**src/rtl/mc_control_if.sv**
```systemverilog
// Bus bundle for mc_control: instruction handshake, datapath control and memory handshake.
// The slave modport is the controller's view; master is the instruction source / datapath side.
interface mc_control_if #(
  parameter int CNT_W = 16
);
  logic             inst_valid;
  logic             inst_ready;
  logic [31:0]      inst;
  logic [4:0]       rs;
  logic [4:0]       rt;
  logic [4:0]       wa;
  logic [15:0]      imm;
  logic             alu_en;
  logic [1:0]       alu_op;
  logic             alu_src;
  logic             mem_req;
  logic             mem_we;
  logic             mem_ack;
  logic             reg_we;
  logic             wb_sel;
  logic             illegal;
  logic [CNT_W-1:0] retired;

  modport master (
    output inst_valid, inst, mem_ack,
    input  inst_ready, rs, rt, wa, imm, alu_en, alu_op, alu_src,
           mem_req, mem_we, reg_we, wb_sel, illegal, retired
  );

  modport slave (
    input  inst_valid, inst, mem_ack,
    output inst_ready, rs, rt, wa, imm, alu_en, alu_op, alu_src,
           mem_req, mem_we, reg_we, wb_sel, illegal, retired
  );
endinterface

```
**src/rtl/mc_control.sv**
```systemverilog
// Multi-cycle control sequencer: ADD/SUB/SLT/LW/SW through DECODE/EXEC/MEM/WB phases.
// Optional MC_ILLEGAL_TRAP_EN: unsupported instructions halt until reset instead of retiring as NOPs.
//
// state  | meaning
// IDLE   | inst_ready high, waiting for an instruction
// DECODE | classify the latched instruction
// EXEC   | alu_en strobe, operand select and ALU op driven
// MEM    | mem_req held until mem_ack (LW/SW only)
// WB     | reg_we strobe for one cycle, then retire
// HALT   | unsupported instruction trapped, only rst leaves (trap build only)
module mc_control #(
  parameter int CNT_W = 16
) (
  input logic        clk,
  input logic        rst,
  mc_control_if.slave bus
);

  typedef enum logic [2:0] {
    ST_IDLE,
    ST_DECODE,
    ST_EXEC,
    ST_MEM,
    ST_WB
`ifdef MC_ILLEGAL_TRAP_EN
    , ST_HALT
`endif
  } state_t;

  typedef enum logic [2:0] {
    K_ADD,
    K_SUB,
    K_SLT,
    K_LW,
    K_SW,
    K_BAD
  } kind_t;

  localparam logic [5:0] OPC_RTYPE = 6'b000000;
  localparam logic [5:0] OPC_LW    = 6'b100011;
  localparam logic [5:0] OPC_SW    = 6'b101011;
  localparam logic [5:0] FN_ADD    = 6'b100000;
  localparam logic [5:0] FN_SUB    = 6'b100010;
  localparam logic [5:0] FN_SLT    = 6'b101010;

  state_t           state_q, state_d;
  kind_t            kind;
  logic [5:0]       opc_q, funct_q;
  logic [4:0]       rs_q, rt_q, wa_q;
  logic [15:0]      imm_q;
  logic             alu_en_q, alu_en_d;
  logic [1:0]       alu_op_q, alu_op_d;
  logic             alu_src_q, alu_src_d;
  logic             mem_req_q, mem_req_d;
  logic             mem_we_q, mem_we_d;
  logic             reg_we_q, reg_we_d;
  logic             wb_sel_q, wb_sel_d;
  logic [CNT_W-1:0] retired_q;
  logic             accept;
  logic             retire;
  logic             is_mem_op;

  assign bus.inst_ready = (state_q == ST_IDLE) & ~rst;
  assign accept         = bus.inst_valid & bus.inst_ready;

  // Classification is purely a function of the latched opcode/funct, so it is stable for the whole instruction.
  always_comb begin
    kind = K_BAD;
    case (opc_q)
      OPC_RTYPE: begin
        case (funct_q)
          FN_ADD:  kind = K_ADD;
          FN_SUB:  kind = K_SUB;
          FN_SLT:  kind = K_SLT;
          default: kind = K_BAD;
        endcase
      end
      OPC_LW:  kind = K_LW;
      OPC_SW:  kind = K_SW;
      default: kind = K_BAD;
    endcase
  end

  assign is_mem_op = (kind == K_LW) | (kind == K_SW);

  always_comb begin
    state_d = state_q;
    retire  = 1'b0;
    case (state_q)
      ST_IDLE: begin
        if (accept) state_d = ST_DECODE;
      end
      ST_DECODE: begin
        if (kind == K_BAD) begin
`ifdef MC_ILLEGAL_TRAP_EN
          state_d = ST_HALT;
`else
          state_d = ST_IDLE;
          retire  = 1'b1;
`endif
        end else begin
          state_d = ST_EXEC;
        end
      end
      ST_EXEC: begin
        state_d = is_mem_op ? ST_MEM : ST_WB;
      end
      ST_MEM: begin
        if (bus.mem_ack) begin
          if (kind == K_LW) begin
            state_d = ST_WB;
          end else begin
            state_d = ST_IDLE;
            retire  = 1'b1;
          end
        end
      end
      ST_WB: begin
        state_d = ST_IDLE;
        retire  = 1'b1;
      end
`ifdef MC_ILLEGAL_TRAP_EN
      ST_HALT: begin
        state_d = ST_HALT;
      end
`endif
      default: begin
        state_d = ST_IDLE;
      end
    endcase
  end

  // Outputs are decoded from the next state and registered, so each strobe lines up with its state.
  always_comb begin
    alu_en_d  = (state_d == ST_EXEC);
    alu_op_d  = 2'b00;
    alu_src_d = 1'b0;
    mem_req_d = (state_d == ST_MEM);
    mem_we_d  = 1'b0;
    reg_we_d  = (state_d == ST_WB);
    wb_sel_d  = 1'b0;
    if (alu_en_d) begin
      alu_src_d = is_mem_op;
      case (kind)
        K_SUB:   alu_op_d = 2'b01;
        K_SLT:   alu_op_d = 2'b10;
        default: alu_op_d = 2'b00;
      endcase
    end
    if (mem_req_d) mem_we_d = (kind == K_SW);
    if (reg_we_d)  wb_sel_d = (kind == K_LW);
  end

  always_ff @(posedge clk) begin
    if (rst) begin
      state_q   <= ST_IDLE;
      opc_q     <= '0;
      funct_q   <= '0;
      rs_q      <= '0;
      rt_q      <= '0;
      wa_q      <= '0;
      imm_q     <= '0;
      alu_en_q  <= 1'b0;
      alu_op_q  <= 2'b00;
      alu_src_q <= 1'b0;
      mem_req_q <= 1'b0;
      mem_we_q  <= 1'b0;
      reg_we_q  <= 1'b0;
      wb_sel_q  <= 1'b0;
      retired_q <= '0;
    end else begin
      state_q   <= state_d;
      alu_en_q  <= alu_en_d;
      alu_op_q  <= alu_op_d;
      alu_src_q <= alu_src_d;
      mem_req_q <= mem_req_d;
      mem_we_q  <= mem_we_d;
      reg_we_q  <= reg_we_d;
      wb_sel_q  <= wb_sel_d;
      if (retire) retired_q <= retired_q + CNT_W'(1);
      if (accept) begin
        opc_q   <= bus.inst[31:26];
        funct_q <= bus.inst[5:0];
        rs_q    <= bus.inst[25:21];
        rt_q    <= bus.inst[20:16];
        imm_q   <= bus.inst[15:0];
        wa_q    <= (bus.inst[31:26] == OPC_RTYPE) ? bus.inst[15:11] : bus.inst[20:16];
      end
    end
  end

`ifdef MC_ILLEGAL_TRAP_EN
  logic illegal_q;

  always_ff @(posedge clk) begin
    if (rst) illegal_q <= 1'b0;
    else     illegal_q <= (state_d == ST_HALT);
  end

  assign bus.illegal = illegal_q;
`else
  assign bus.illegal = 1'b0;
`endif

  assign bus.rs      = rs_q;
  assign bus.rt      = rt_q;
  assign bus.wa      = wa_q;
  assign bus.imm     = imm_q;
  assign bus.alu_en  = alu_en_q;
  assign bus.alu_op  = alu_op_q;
  assign bus.alu_src = alu_src_q;
  assign bus.mem_req = mem_req_q;
  assign bus.mem_we  = mem_we_q;
  assign bus.reg_we  = reg_we_q;
  assign bus.wb_sel  = wb_sel_q;
  assign bus.retired = retired_q;

endmodule

```
**src/flat_wrapper.sv**
```systemverilog
// flat-port wrapper written by rule: the top's interface ports become plain ports
module mc_control_flat 
#(
  parameter int CNT_W = 16
)
  (clk, rst, bus_inst_valid, bus_inst, bus_mem_ack, bus_inst_ready, bus_rs, bus_rt, bus_wa, bus_imm, bus_alu_en, bus_alu_op, bus_alu_src, bus_mem_req, bus_mem_we, bus_reg_we, bus_wb_sel, bus_illegal, bus_retired);
  mc_control_if #(.CNT_W(CNT_W)) bus_i ();
  input logic clk;
  input logic rst;
  input wire logic [$bits(bus_i.inst_valid)-1:0] bus_inst_valid;
  input wire logic [$bits(bus_i.inst)-1:0] bus_inst;
  input wire logic [$bits(bus_i.mem_ack)-1:0] bus_mem_ack;
  output wire logic [$bits(bus_i.inst_ready)-1:0] bus_inst_ready;
  output wire logic [$bits(bus_i.rs)-1:0] bus_rs;
  output wire logic [$bits(bus_i.rt)-1:0] bus_rt;
  output wire logic [$bits(bus_i.wa)-1:0] bus_wa;
  output wire logic [$bits(bus_i.imm)-1:0] bus_imm;
  output wire logic [$bits(bus_i.alu_en)-1:0] bus_alu_en;
  output wire logic [$bits(bus_i.alu_op)-1:0] bus_alu_op;
  output wire logic [$bits(bus_i.alu_src)-1:0] bus_alu_src;
  output wire logic [$bits(bus_i.mem_req)-1:0] bus_mem_req;
  output wire logic [$bits(bus_i.mem_we)-1:0] bus_mem_we;
  output wire logic [$bits(bus_i.reg_we)-1:0] bus_reg_we;
  output wire logic [$bits(bus_i.wb_sel)-1:0] bus_wb_sel;
  output wire logic [$bits(bus_i.illegal)-1:0] bus_illegal;
  output wire logic [$bits(bus_i.retired)-1:0] bus_retired;
  assign bus_i.inst_valid = bus_inst_valid;
  assign bus_i.inst = bus_inst;
  assign bus_i.mem_ack = bus_mem_ack;
  assign bus_inst_ready = bus_i.inst_ready;
  assign bus_rs = bus_i.rs;
  assign bus_rt = bus_i.rt;
  assign bus_wa = bus_i.wa;
  assign bus_imm = bus_i.imm;
  assign bus_alu_en = bus_i.alu_en;
  assign bus_alu_op = bus_i.alu_op;
  assign bus_alu_src = bus_i.alu_src;
  assign bus_mem_req = bus_i.mem_req;
  assign bus_mem_we = bus_i.mem_we;
  assign bus_reg_we = bus_i.reg_we;
  assign bus_wb_sel = bus_i.wb_sel;
  assign bus_illegal = bus_i.illegal;
  assign bus_retired = bus_i.retired;
  mc_control #(.CNT_W(CNT_W)) u_core (.clk(clk), .rst(rst), .bus(bus_i));
endmodule
```
**config.mk**
```make
export PLATFORM = ihp-sg13g2
export DESIGN_NAME = mc_control_flat
export DESIGN_NICKNAME = d
export VERILOG_FILES = /design/src/rtl/mc_control_if.sv /design/src/rtl/mc_control.sv /design/src/flat_wrapper.sv
export SDC_FILE = /design/constraint.sdc
export NUM_CORES = 1
export LEC_CHECK = 0
export BUFFER_PORTS_ARGS = -buffer_cell sg13g2_buf_2
export CAP_MARGIN = 20
export CELL_PAD_IN_SITES_DETAIL_PLACEMENT = 1
export CELL_PAD_IN_SITES_GLOBAL_PLACEMENT = 1
export CORE_MARGIN = 35
export CORE_UTILIZATION = 42
export CTS_CLUSTER_DIAMETER = 40
export DETAILED_ROUTE_END_ITERATION = 7
export GPL_TIMING_DRIVEN = 1
export PLACE_DENSITY = 0.81
export REMOVE_ABC_BUFFERS = 1
export SETUP_SLACK_MARGIN = 0.2
export SLEW_MARGIN = 20
export SYNTH_ARGS = -nofsm -noshare
export SYNTH_HDL_FRONTEND = slang
export SYNTH_SLANG_ARGS = --single-unit
```
**constraint.sdc**
```tcl
create_clock -name clk -period 1.4 [get_ports clk]
set_clock_uncertainty 0.1 [all_clocks]
set_input_delay 0.07 -clock clk [delete_from_list [all_inputs] [get_ports clk]]
set_output_delay 0.07 -clock clk [all_outputs]
set_load 0.1 [all_outputs]
```
==> results of run 1 <==
-- power groups by stage --
| stage | Combinational [uW] | Clock [uW] | Sequential, uW |
|---|---|---|---|
| 3_3_place_gp | 405 | 0 | 2540 |
| 2_1_floorplan | 110 | 0 | 2690 |
| 3_5_place_dp | 413 | 0 | 2550 |
| 4_1_cts | 500 | 1400 | 2520 |
| 6_report | 674 | 1440 | 2530 |
| 5_1_grt | 704 | 1530 | 2530 |
-- cells in the final DEF, fill, tap and decap left out, drive strengths merged --
cell           n
a21oi         34
tiehi         63
buf          194
nor4           6
mux2          21
nor3          11
or3            1
inv            8
nand4          4
nor2          37
dfrbpq        63
tielo          1
nor2b         14
and3           2
and4           5
dlygate4sd3   35
o21ai         17
nand2b         2
a221oi         1
nand3b         1
nand2         75
and2           7
or2            1
nand3          4
-- routing by layer --
layer   share of wire  up-vias
Metal5              0        -
Metal4          0.065        0
Metal3           0.38      173
Metal2           0.56     1791
Metal1              -     1656
-- cells by family after synthesis --
| group | after synthesis |
|---|---|
| mux | 21 |
| other cells | 2 |
| compound gates | 52 |
| simple gates | 170 |
| buf+inv | 28 |
| flops | 63 |
-- area by class of cell --
| class | instances | area share |
|---|---|---|
| clock buffers | 17 | 0.0422 |
| tie cells | 64 | 0.0500 |
| inverters | 7 | 0.00410 |
| repair buffers | 212 | 0.280 |
| flip-flops and latches | 63 | 0.334 |
| clock inverters | 1 | 0.000586 |
| multi-input cells | 243 | 0.289 |
-- state kept, by name, indices dropped and copies added, names as in the netlist --
name	count
u_core.bus.imm	16
u_core.bus.retired	16
u_core.opc_q	6
u_core.bus.rs	5
u_core.bus.rt	5
u_core.bus.wa	5
u_core.state_q	3
u_core.bus.alu_op	2
u_core.bus.alu_en	1
u_core.bus.alu_src	1
u_core.bus.mem_req	1
u_core.bus.mem_we	1
u_core.bus.wb_sel	1
-- timing repair --
| item | CTS | global route |
|---|---|---|
| cloned | 0 | 0 |
| pin swaps | 23 | 55 |
| setup buffers | 25 | 18 |
| hold buffers | 35 | 0 |
| setup endpoints to repair | 55 | 60 |
| endpoints found under the hold margin | 45 | 0 |
| resized for setup | 14 | 134 |
-- stage by stage --
step	worst slack, ns	total power, uW	hold slack, ns	cells
after floorplan	-2.00	2800	0.0227	377
after global placement	-0.0170	2950	0.140	511
after detailed placement	-0.0893	2960	0.145	511
after CTS	0.0406	4420	0.0221	589
after global routing	-0.147	4770	0.0573	607
final	-0.126	4650	0.0690	607
-- worst register-to-register path: cells and delay by family (launching register included) --
family | cells | stage delay, ns
AO/OA/AOI/OAI | 2 | 0.36
buffers and inverters | 1 | 0.15
flip-flops | 1 | 0.20
multiplexers | 1 | 0.20
AND/OR/NAND/NOR | 2 | 0.40
-- worst max-delay path by stage --
stage                              to  slack [ns]  depth (start not counted)
3_3_place_gp   u_core.bus.retired[13]       -0.02                          6
5_1_grt          u_core.bus.alu_op[0]       -0.15                         11
3_5_place_dp    u_core.bus.retired[8]       -0.09                          6
4_1_cts         u_core.bus.retired[8]        0.04                          6
2_1_floorplan       u_core.bus.imm[0]       -2.00                          4
6_report        u_core.bus.retired[2]       -0.13                          6
==> impl_metrics.py, run 1 <==
metrics = {
    "route": {
        "metal2_length_microns": 12500,
        "dr_wl_metal4_microns": 1460,
        "wl_microns": 22400,
        "wl_metal3_microns": 8470,
        "drt_iter0_markers": 218,
        "vias": 3620,
        "vias_per_cell": 5.96,
        "firstDrtPassIters": 5,
        "drtAntennaViolNets": 0,
        "drc_errors": 0,
        "avgRoutedWirePerCell_microns": 36.9,
    },
    "layout": {
        "drive_gt1_frac": 0.400,
        "final_nets": 644,
        "n_antenna_cell": 0,
        "fill_cells": 829,
        "multi_input_area_sq_um": 2690,
        "finalInstanceArea_sq_um": 9290,
        "area.growth.synth_to_final_pct": 62.1,
        "seq_area_sq_um": 3100,
        "post-route-util": 0.702,
    },
    "setup_path": {
        "cp_slowest_cell": "dfrbpq_2",
        "worstSetupStartpoint": "u_core.opc_q[0]",
        "reg2reg_from": "u_core.opc_q[0]",
        "critical_path_class": "reg -> reg",
        "cp.required_ns": 1.52,
        "cp_cell_sequence": "nor4_2 > and4_1 > a221oi_1 > buf_2 > o21ai_1 > mux2_1",
        "r2r-end": "u_core.bus.retired[2]",
        "worst-path-buf-inv": 1,
        "crit_fanout": 4,
        "setup.worst_path.start_class": "register",
        "timing.critical_path.arrival_ns": 1.65,
        "r2r_slack_ns": -0.13,
        "crit_path_max_incr_delay_ns": 0.20,
        "crit_path_end_kind": "register",
        "crit_family": "simple AND/OR/NAND/NOR gates",
        "r2r_cells": 6,
    },
    "floorplanning": {
        "die_y_microns": 187,
        "start_util": 0.433,
        "die_area_sq_um": 34900,
        "n_tap_cell": 0,
        "die_w_microns": 187,
        "coreArea_sq_um": 13200,
        "num_rows": 30,
        "ioPinCount": 93,
    },
    "outcome": {
        "violations": "max-fanout violations, negative setup slack",
        "status": "finished with violations",
    },
    "timing": {
        "worstMarginPinSlew_ns": 0.386,
        "rsz0062_at_grt": "yes",
        "drv_slew": 0,
        "finalCritPeriodShare": 1.09,
        "setup_violations": 18,
        "finalCriticalPeriod_ns": 1.53,
        "drv_fanout": 1,
        "max_slew_margin": 0.846,
        "hold_violations": 0,
        "worst_slack_ns": -0.126,
        "tns_ns": -1.25,
        "max_freq_ghz": 0.655,
    },
    "synthesis": {
        "syn_avg_cell_area_sq_um": 17.1,
        "ys_types": 31,
        "yosys.area.top_type_share": 0.539,
        "synth_comb_area_leader": "simple AND/OR/NAND/NOR gates",
        "ys.flop_type": "dfrbpq_1",
        "yosysMostFrequentCell": "nand2_1",
        "yosysSeqAreaShare": 0.539,
        "synth_xor_area_frac": 0,
        "synth_compound_area_frac": 0.0833,
        "synth-simple-area-share": 0.250,
        "synth_warnings": 1,
        "netlist_top_cells_count": "74 x nand2_1, 63 x dfrbpq_1, 36 x nor2_1, 34 x a21oi_1, 21 x mux2_1",
        "ys_ff_latch": 63,
        "netlist_instances": 336,
        "yosys-top-cells-area": "dfrbpq_1 54%, nand2_1 9.4%, mux2_1 6.6%",
        "muxShareOfSynthArea": 0.0665,
        "synth_top_cell_by_area": "dfrbpq_1",
        "synth_area_sq_um": 5730,
    },
    "global_routing": {
        "first_global_vias": 3410,
        "grt_util_all_layers": 0.0691,
        "grt_util_metal2": 0.190,
        "top_usage_layer": "Metal2",
        "grt_pass1_wl_microns": 26000,
        "antenna_found_initial": 0,
        "grt_max_degree": 17,
        "overflow": 0,
        "metal3_usage": 0.0957,
        "globalRoutemetal4Util": 0.00166,
    },
    "cts": {
        "clockRootBuffer": "buf_4",
        "cts_buffers": 17,
        "clock_path_buffers": 2,
        "cts_tree": "built",
        "clkSinkCount": 63,
        "insertion_delay_ns": 0.34,
        "clk_pin_slew_ns": 0.04,
        "htreeDepth": 4,
    },
    "pwr": {
        "net-switching-power_uw": 1020,
        "seq_power_share": 0.545,
        "intPower_uw": 3630,
        "p_comb_frac": 0.145,
        "irDropWorstVdd_uv": 6270,
        "power_leakage_uw": 0.254,
        "pwr-share-clk": 0.310,
        "p_sw_frac": 0.219,
        "cellPowerDensity_nw_per_um2": 501,
    },
    "place": {
        "placed_cell_area_sq_um": 7100,
        "hpwl_microns": 11700,
        "port_buffers": 91,
        "gp_congestion": 0.544,
    },
    "min_path": {
        "hold_path_class": "in -> reg",
        "hold_path_depth": 3,
        "min-delay-start": "rst",
        "hold_end": "u_core.bus.rt[2]",
    },
    "job": {
        "cap_viol_max_count": 0,
    },
}
Power figures use the tool's default switching activity.
==> run 2: changes to the inputs <==
--- a/config.mk
+++ b/config.mk
@@ -15,7 +15,6 @@
 export DETAILED_ROUTE_END_ITERATION = 7
 export GPL_TIMING_DRIVEN = 1
 export PLACE_DENSITY = 0.81
-export REMOVE_ABC_BUFFERS = 1
 export SETUP_SLACK_MARGIN = 0.2
 export SLEW_MARGIN = 20
 export SYNTH_ARGS = -nofsm -noshare
==> impl_metrics.py, run 2 (synthesis results as in run 1) <==
metrics = {
    "outcome": {
        "status": "finished with violations",
        "violations": "max-fanout violations, negative setup slack",
    },
    "cts": {
        "cts_buffers": 17,
        "clkSinkCount": 63,
        "clock_path_buffers": 2,
        "htreeDepth": 4,
        "cts_tree": "built",
        "clk_pin_slew_ns": 0.04,
        "insertion_delay_ns": 0.34,
        "clockRootBuffer": "buf_4",
    },
    "floorplanning": {
        "die_w_microns": 187,
        "ioPinCount": 93,
        "coreArea_sq_um": 13200,
        "die_y_microns": 187,
        "die_area_sq_um": 34900,
        "n_tap_cell": 0,
        "num_rows": 30,
        "start_util": 0.433,
    },
    "layout": {
        "drive_gt1_frac": 0.437,
        "final_common_cell": "buf_2",
        "multi_input_area_sq_um": 2730,
        "final_cells": 611,
        "area.growth.synth_to_final_pct": 62.6,
        "post-route-util": 0.705,
        "seq_area_sq_um": 3120,
        "n_antenna_cell": 0,
        "fill_cells": 844,
        "layout_common_cells": "101 x buf_2, 63 x tiehi, 58 x nand2_2, 56 x buf_1, 44 x dfrbpq_1",
        "final_nets": 635,
    },
    "route": {
        "dr_wl_metal4_microns": 1120,
        "avgRoutedWirePerCell_microns": 34.2,
        "drt_iter0_markers": 222,
        "metal2_length_microns": 12100,
        "drtAntennaViolNets": 0,
        "vias": 3485,
        "wl_metal3_microns": 7720,
        "top_layer_used": "Metal4",
        "firstDrtPassIters": 4,
        "drc_errors": 0,
        "vias_per_cell": 5.70,
        "wl_microns": 20900,
    },
    "setup_path": {
        "setup.worst_path.start_class": "register",
        "crit_path_max_incr_delay_ns": 0.20,
        "timing.critical_path.arrival_ns": 1.57,
        "crit_path_end_kind": "register",
        "cp_slowest_cell": "dfrbpq_2",
        "cpMostUsedCell": "o21ai_1",
        "crit_family": "buffers and inverters",
        "cp.required_ns": 1.52,
        "reg2reg_from": "u_core.opc_q[1]",
        "critical_path_class": "reg -> reg",
        "r2r_slack_ns": -0.05,
        "worst-path-stages": 8,
        "worst-path-buf-inv": 3,
        "r2r-end": "u_core.bus.retired[12]",
        "cp_cell_sequence": "buf_1 > nand2_1 > nor4_2 > o21ai_1 > buf_4 > buf_2 > o21ai_1 > mux2_1",
        "crit_fanout": 5,
        "r2r_cells": 8,
    },
    "pwr": {
        "irDropWorstVdd_uv": 5420,
        "cellPowerDensity_nw_per_um2": 512,
        "power_leakage_uw": 0.252,
        "net-switching-power_uw": 1050,
        "pwr-share-clk": 0.333,
        "intPower_uw": 3730,
        "p_comb_frac": 0.136,
        "p_sw_frac": 0.220,
        "power_uw": 4780,
        "seq_power_share": 0.531,
    },
    "global_routing": {
        "overflow": 0,
        "grt_util_all_layers": 0.0676,
        "antenna_found_initial": 0,
        "grt_max_degree": 17,
        "grt_pass1_wl_microns": 25600,
        "first_global_vias": 3383,
    },
    "timing": {
        "finalCriticalPeriod_ns": 1.45,
        "worst_slack_ns": -0.0459,
        "worstMarginPinSlew_ns": 0.298,
        "drv_fanout": 1,
        "max_slew_margin": 0.881,
        "tns_ns": -0.206,
        "max_freq_ghz": 0.692,
        "drv_slew": 0,
        "finalCritPeriodShare": 1.03,
        "rsz0062_at_grt": "yes",
        "setup_violations": 12,
        "hold_violations": 0,
    },
    "min_path": {
        "hold_path_depth": 4,
        "hold_path_class": "in -> reg",
        "min-delay-start": "rst",
        "hold_end": "u_core.bus.retired[11]",
    },
    "place": {
        "hpwl_microns": 11900,
        "port_buffers": 91,
        "gp_congestion": 0.535,
        "place_inst": 510,
    },
    "job": {
        "cap_viol_max_count": 0,
    },
}
[run 2: per-stage QoR]
stage,setup WS [ns],instance area (sq um),hold slack [ns]
global placement,0.0111,7110,0.141
floorplan,-0.405,6270,0.0758
global route,-0.0709,9320,0.0873
finish,-0.0459,9320,0.0951
CTS,0.0376,8500,0.0958
detailed placement,-0.0457,7110,0.149
[run 2: worst max path at each step]
stage | start | to | slack (ns)
floorplan | u_core.state_q[2] | u_core.bus.imm[10] | -0.40
global placement | u_core.opc_q[1] | u_core.bus.retired[5] | 0.01
detailed placement | u_core.opc_q[1] | u_core.bus.retired[13] | -0.05
CTS | u_core.opc_q[5] | u_core.bus.retired[12] | 0.04
global route | u_core.opc_q[5] | u_core.bus.retired[1] | -0.07
finish | u_core.opc_q[1] | u_core.bus.retired[12] | -0.05
[run 2: per-layer routing]
layer | up-vias | global-route usage
Metal1 | 1652 | -
Metal3 | 119 | 0.0945
Metal5 | - | 0
Metal4 | 0 | 0
Metal2 | 1714 | 0.186
[run 2: power groups by stage]
stage	Sequential (uW)	Clock (uW)	Combinational, uW
2_1_floorplan	2700	0	159
3_3_place_gp	2550	0	407
3_5_place_dp	2550	0	415
4_1_cts	2530	1550	513
5_1_grt	2540	1670	681
6_report	2530	1590	651
[run 2: area by class of cell]
| class | instances | area share |
|---|---|---|
| clock buffer | 30 | 0.0522 |
| clock inverter | 1 | 0.000584 |
| tie | 64 | 0.0498 |
| inverter | 7 | 0.00409 |
| sequential | 63 | 0.335 |
| timing repair buffer | 203 | 0.265 |
| multi-input combinational | 243 | 0.293 |
[run 2: worst register-to-register path, delay by kind of cell, from the launching register on]
family          cells  stage delay (ns)
flops               1             0.20
simple gates        2             0.28
compound gates      2             0.24
buf+inv             3             0.32
mux                 1             0.19
[run 2: what timing repair did]
action                                  in CTS  in global routing
hold buffers                                35                  0
hold endpoints to repair                    47                  0
resized for setup                           29                124
setup buffers                               22                 13
endpoints found under the setup margin      56                 59
pin swaps                                   13                 64
==> run 3: changes to the inputs <==
--- a/config.mk
+++ b/config.mk
@@ -5,12 +5,13 @@
 export SDC_FILE = /design/constraint.sdc
 export NUM_CORES = 1
 export LEC_CHECK = 0
+export ABC_AREA = 1
 export BUFFER_PORTS_ARGS = -buffer_cell sg13g2_buf_2
 export CAP_MARGIN = 20
 export CELL_PAD_IN_SITES_DETAIL_PLACEMENT = 1
 export CELL_PAD_IN_SITES_GLOBAL_PLACEMENT = 1
 export CORE_MARGIN = 35
-export CORE_UTILIZATION = 42
+export CORE_UTILIZATION = 41
 export CTS_CLUSTER_DIAMETER = 40
 export DETAILED_ROUTE_END_ITERATION = 7
 export GPL_TIMING_DRIVEN = 1
@@ -20,3 +21,4 @@
 export SYNTH_ARGS = -nofsm -noshare
 export SYNTH_HDL_FRONTEND = slang
 export SYNTH_SLANG_ARGS = --single-unit
+export TNS_END_PERCENT = 10
==> impl_metrics.py, run 3 <==
metrics = {
    "synthesis": {
        "syn_avg_cell_area_sq_um": 16.3,
        "ys.flop_type": "dfrbpq_1",
        "yosys.area.top_type_share": 0.566,
        "yosysSeqAreaShare": 0.566,
        "ys_types": 30,
        "synth_warnings": 1,
        "yosys-top-cells-area": "dfrbpq_1 57%, a21oi_1 8.1%, o21ai_1 6.3%",
        "synth_top_cell_by_area": "dfrbpq_1",
        "yosysMostFrequentCell": "dfrbpq_1",
        "netlist_top_cells_count": "63 x dfrbpq_1, 49 x a21oi_1, 47 x inv_1, 38 x o21ai_1, 30 x nand2_1",
        "ys_ff_latch": 63,
        "netlist_instances": 335,
        "synth_area_sq_um": 5460,
    },
    "layout": {
        "multi_input_area_sq_um": 1990,
        "fill_cells": 830,
        "seq_area_sq_um": 3100,
        "finalInstanceArea_sq_um": 8580,
        "final_nets": 611,
        "n_antenna_cell": 0,
        "final_cells": 588,
        "area.growth.synth_to_final_pct": 57.2,
        "layout_common_cells": "93 x buf_2, 63 x tiehi, 56 x dfrbpq_1, 45 x inv_1",
        "final_common_cell": "buf_2",
        "drive_gt1_frac": 0.332,
    },
    "timing": {
        "rsz0062_at_grt": "yes",
        "setup_violations": 4,
        "max_freq_ghz": 0.681,
        "drv_fanout": 1,
        "worstMarginPinSlew_ns": 0.233,
        "finalCriticalPeriod_ns": 1.47,
        "drv_slew": 0,
        "worst_slack_ns": -0.0684,
        "max_slew_margin": 0.907,
        "whs_ns": -0.0325,
        "tns_ns": -0.168,
        "hold_violations": 1,
        "finalCritPeriodShare": 1.05,
    },
    "cts": {
        "clockRootBuffer": "buf_4",
        "insertion_delay_ns": 0.33,
        "clkSinkCount": 63,
        "clock_path_buffers": 2,
        "cts_buffers": 17,
        "htreeDepth": 4,
        "cts_tree": "built",
        "clk_pin_slew_ns": 0.03,
    },
    "global_routing": {
        "grt_max_degree": 17,
        "antenna_found_initial": 0,
        "metal3_usage": 0.0889,
        "grt_util_all_layers": 0.0652,
        "first_global_vias": 3239,
        "top_usage_layer": "Metal2",
        "globalRoutemetal4Util": 0,
        "overflow": 0,
        "grt_pass1_wl_microns": 24700,
        "grt_util_metal2": 0.182,
    },
    "place": {
        "hpwl_microns": 11600,
        "place_inst": 506,
        "port_buffers": 91,
        "placed_cell_area_sq_um": 6850,
        "gp_congestion": 0.549,
    },
    "floorplanning": {
        "die_w_microns": 185,
        "n_tap_cell": 0,
        "num_rows": 29,
        "start_util": 0.432,
        "coreArea_sq_um": 12600,
        "die_y_microns": 185,
        "die_area_sq_um": 34400,
        "ioPinCount": 93,
    },
    "pwr": {
        "cellPowerDensity_nw_per_um2": 559,
        "power_leakage_uw": 0.249,
        "irDropWorstVdd_uv": 8680,
    },
    "outcome": {
        "status": "finished with violations",
        "violations": "negative hold slack, max-fanout violations, negative setup slack",
    },
    "setup_path": {
        "crit_fanout": 7,
        "timing.critical_path.arrival_ns": 1.57,
        "setup.worst_path.start_class": "register",
        "critical_path_class": "reg -> reg",
        "cp.required_ns": 1.50,
        "crit_path_end_kind": "register",
    },
    "route": {
        "vias_per_cell": 5.52,
        "vias": 3248,
        "metal2_length_microns": 10800,
        "drc_errors": 0,
        "dr_wl_metal4_microns": 1150,
        "drtAntennaViolNets": 0,
        "wl_microns": 19000,
        "wl_metal3_microns": 6980,
        "firstDrtPassIters": 4,
        "avgRoutedWirePerCell_microns": 32.3,
        "drt_iter0_markers": 209,
    },
    "min_path": {
        "hold_path_class": "in -> reg",
    },
    "job": {
        "cap_viol_max_count": 0,
    },
}
run 3: changes by cell type after synthesis, sizes merged, moves of 5 or more:
cell	previous run	this run
and2	7	2
o21ai	17	38
nor2	37	19
and4	5	0
inv	7	54
nand2	75	42
a21oi	34	58
xnor2	0	5
nor2b	14	3
mux2	21	0
run 3: cell families (layout without fill, tap and decap cells):
kind of cell | after synthesis | in the layout | share of synthesized area
AO/OA/AOI/OAI | 98 | 98 | 0.173
AND/OR/NAND/NOR | 93 | 93 | 0.152
buffers and inverters | 71 | 262 | 0.0861
flip-flops | 63 | 63 | 0.566
XOR/XNOR | 8 | 8 | 0.0213
other | 2 | 64 | 0.00266
run 3: per-layer routing:
layer,part of all wire,up-vias
Metal5,0.00063,-
Metal4,0.061,2
Metal3,0.37,125
Metal2,0.57,1555
Metal1,-,1566
run 3: timing repair:
action	CTS	global route
hold buffers	35	1
endpoints found under the setup margin	45	60
pin swaps	5	38
endpoints found under the hold margin	41	2
resized for setup	15	71
setup buffers	6	8
run 3: layout make-up:
| class | count | area share |
|---|---|---|
| clock buffers | 31 | 0.0575 |
| tie cells | 64 | 0.0542 |
| inverters | 54 | 0.0381 |
| multi-input cells | 199 | 0.232 |
| clock inverters | 1 | 0.000635 |
| flip-flops and latches | 63 | 0.361 |
| repair buffers | 176 | 0.256 |
run 3: final timing paths:
check / start / to / slack, ns / depth (start not counted)
setup / recovery: u_core.opc_q[4] / u_core.bus.retired[4] / -0.07 / 10
hold / removal: bus_mem_ack / u_core.state_q[2] / -0.03 / 4
setup reg to reg: u_core.opc_q[4] / u_core.bus.retired[4] / -0.07 / 10
hold reg to reg: u_core.bus.rt[1] / u_core.bus.rt[1] / 0.20 / 2
run 3: through the flow:
stage,util,setup WS [ns],total power (uW),hold slack [ns]
6_report,0.679,-0.0684,4790,-0.0325
5_1_grt,0.679,-0.180,4920,-0.0310
4_1_cts,0.636,0.0856,4660,-0.0595
3_5_place_dp,0.542,0.0419,3070,0.161
3_3_place_gp,0.542,0.127,3060,0.159
2_1_floorplan,-,-0.400,2930,0.0805
run 3: worst max-delay path, stage by stage (launching register included):
cell	delay, ns
dfrbpq_2	0.19
inv_4	0.03
nand2_2	0.06
nor4_2	0.18
nand2_2	0.11
a22oi_1	0.14
nand2_2	0.15
buf_4	0.13
nand2_1	0.06
nand2_1	0.10
nor2_1	0.08
run 3: report_power, final:
| part | total [uW] | switching [uW] | internal [uW] |
|---|---|---|---|
| sequential | 2560 | 32.8 | 2530 |
| combinational | 672 | 443 | 230 |
| clock | 1560 | 584 | 974 |
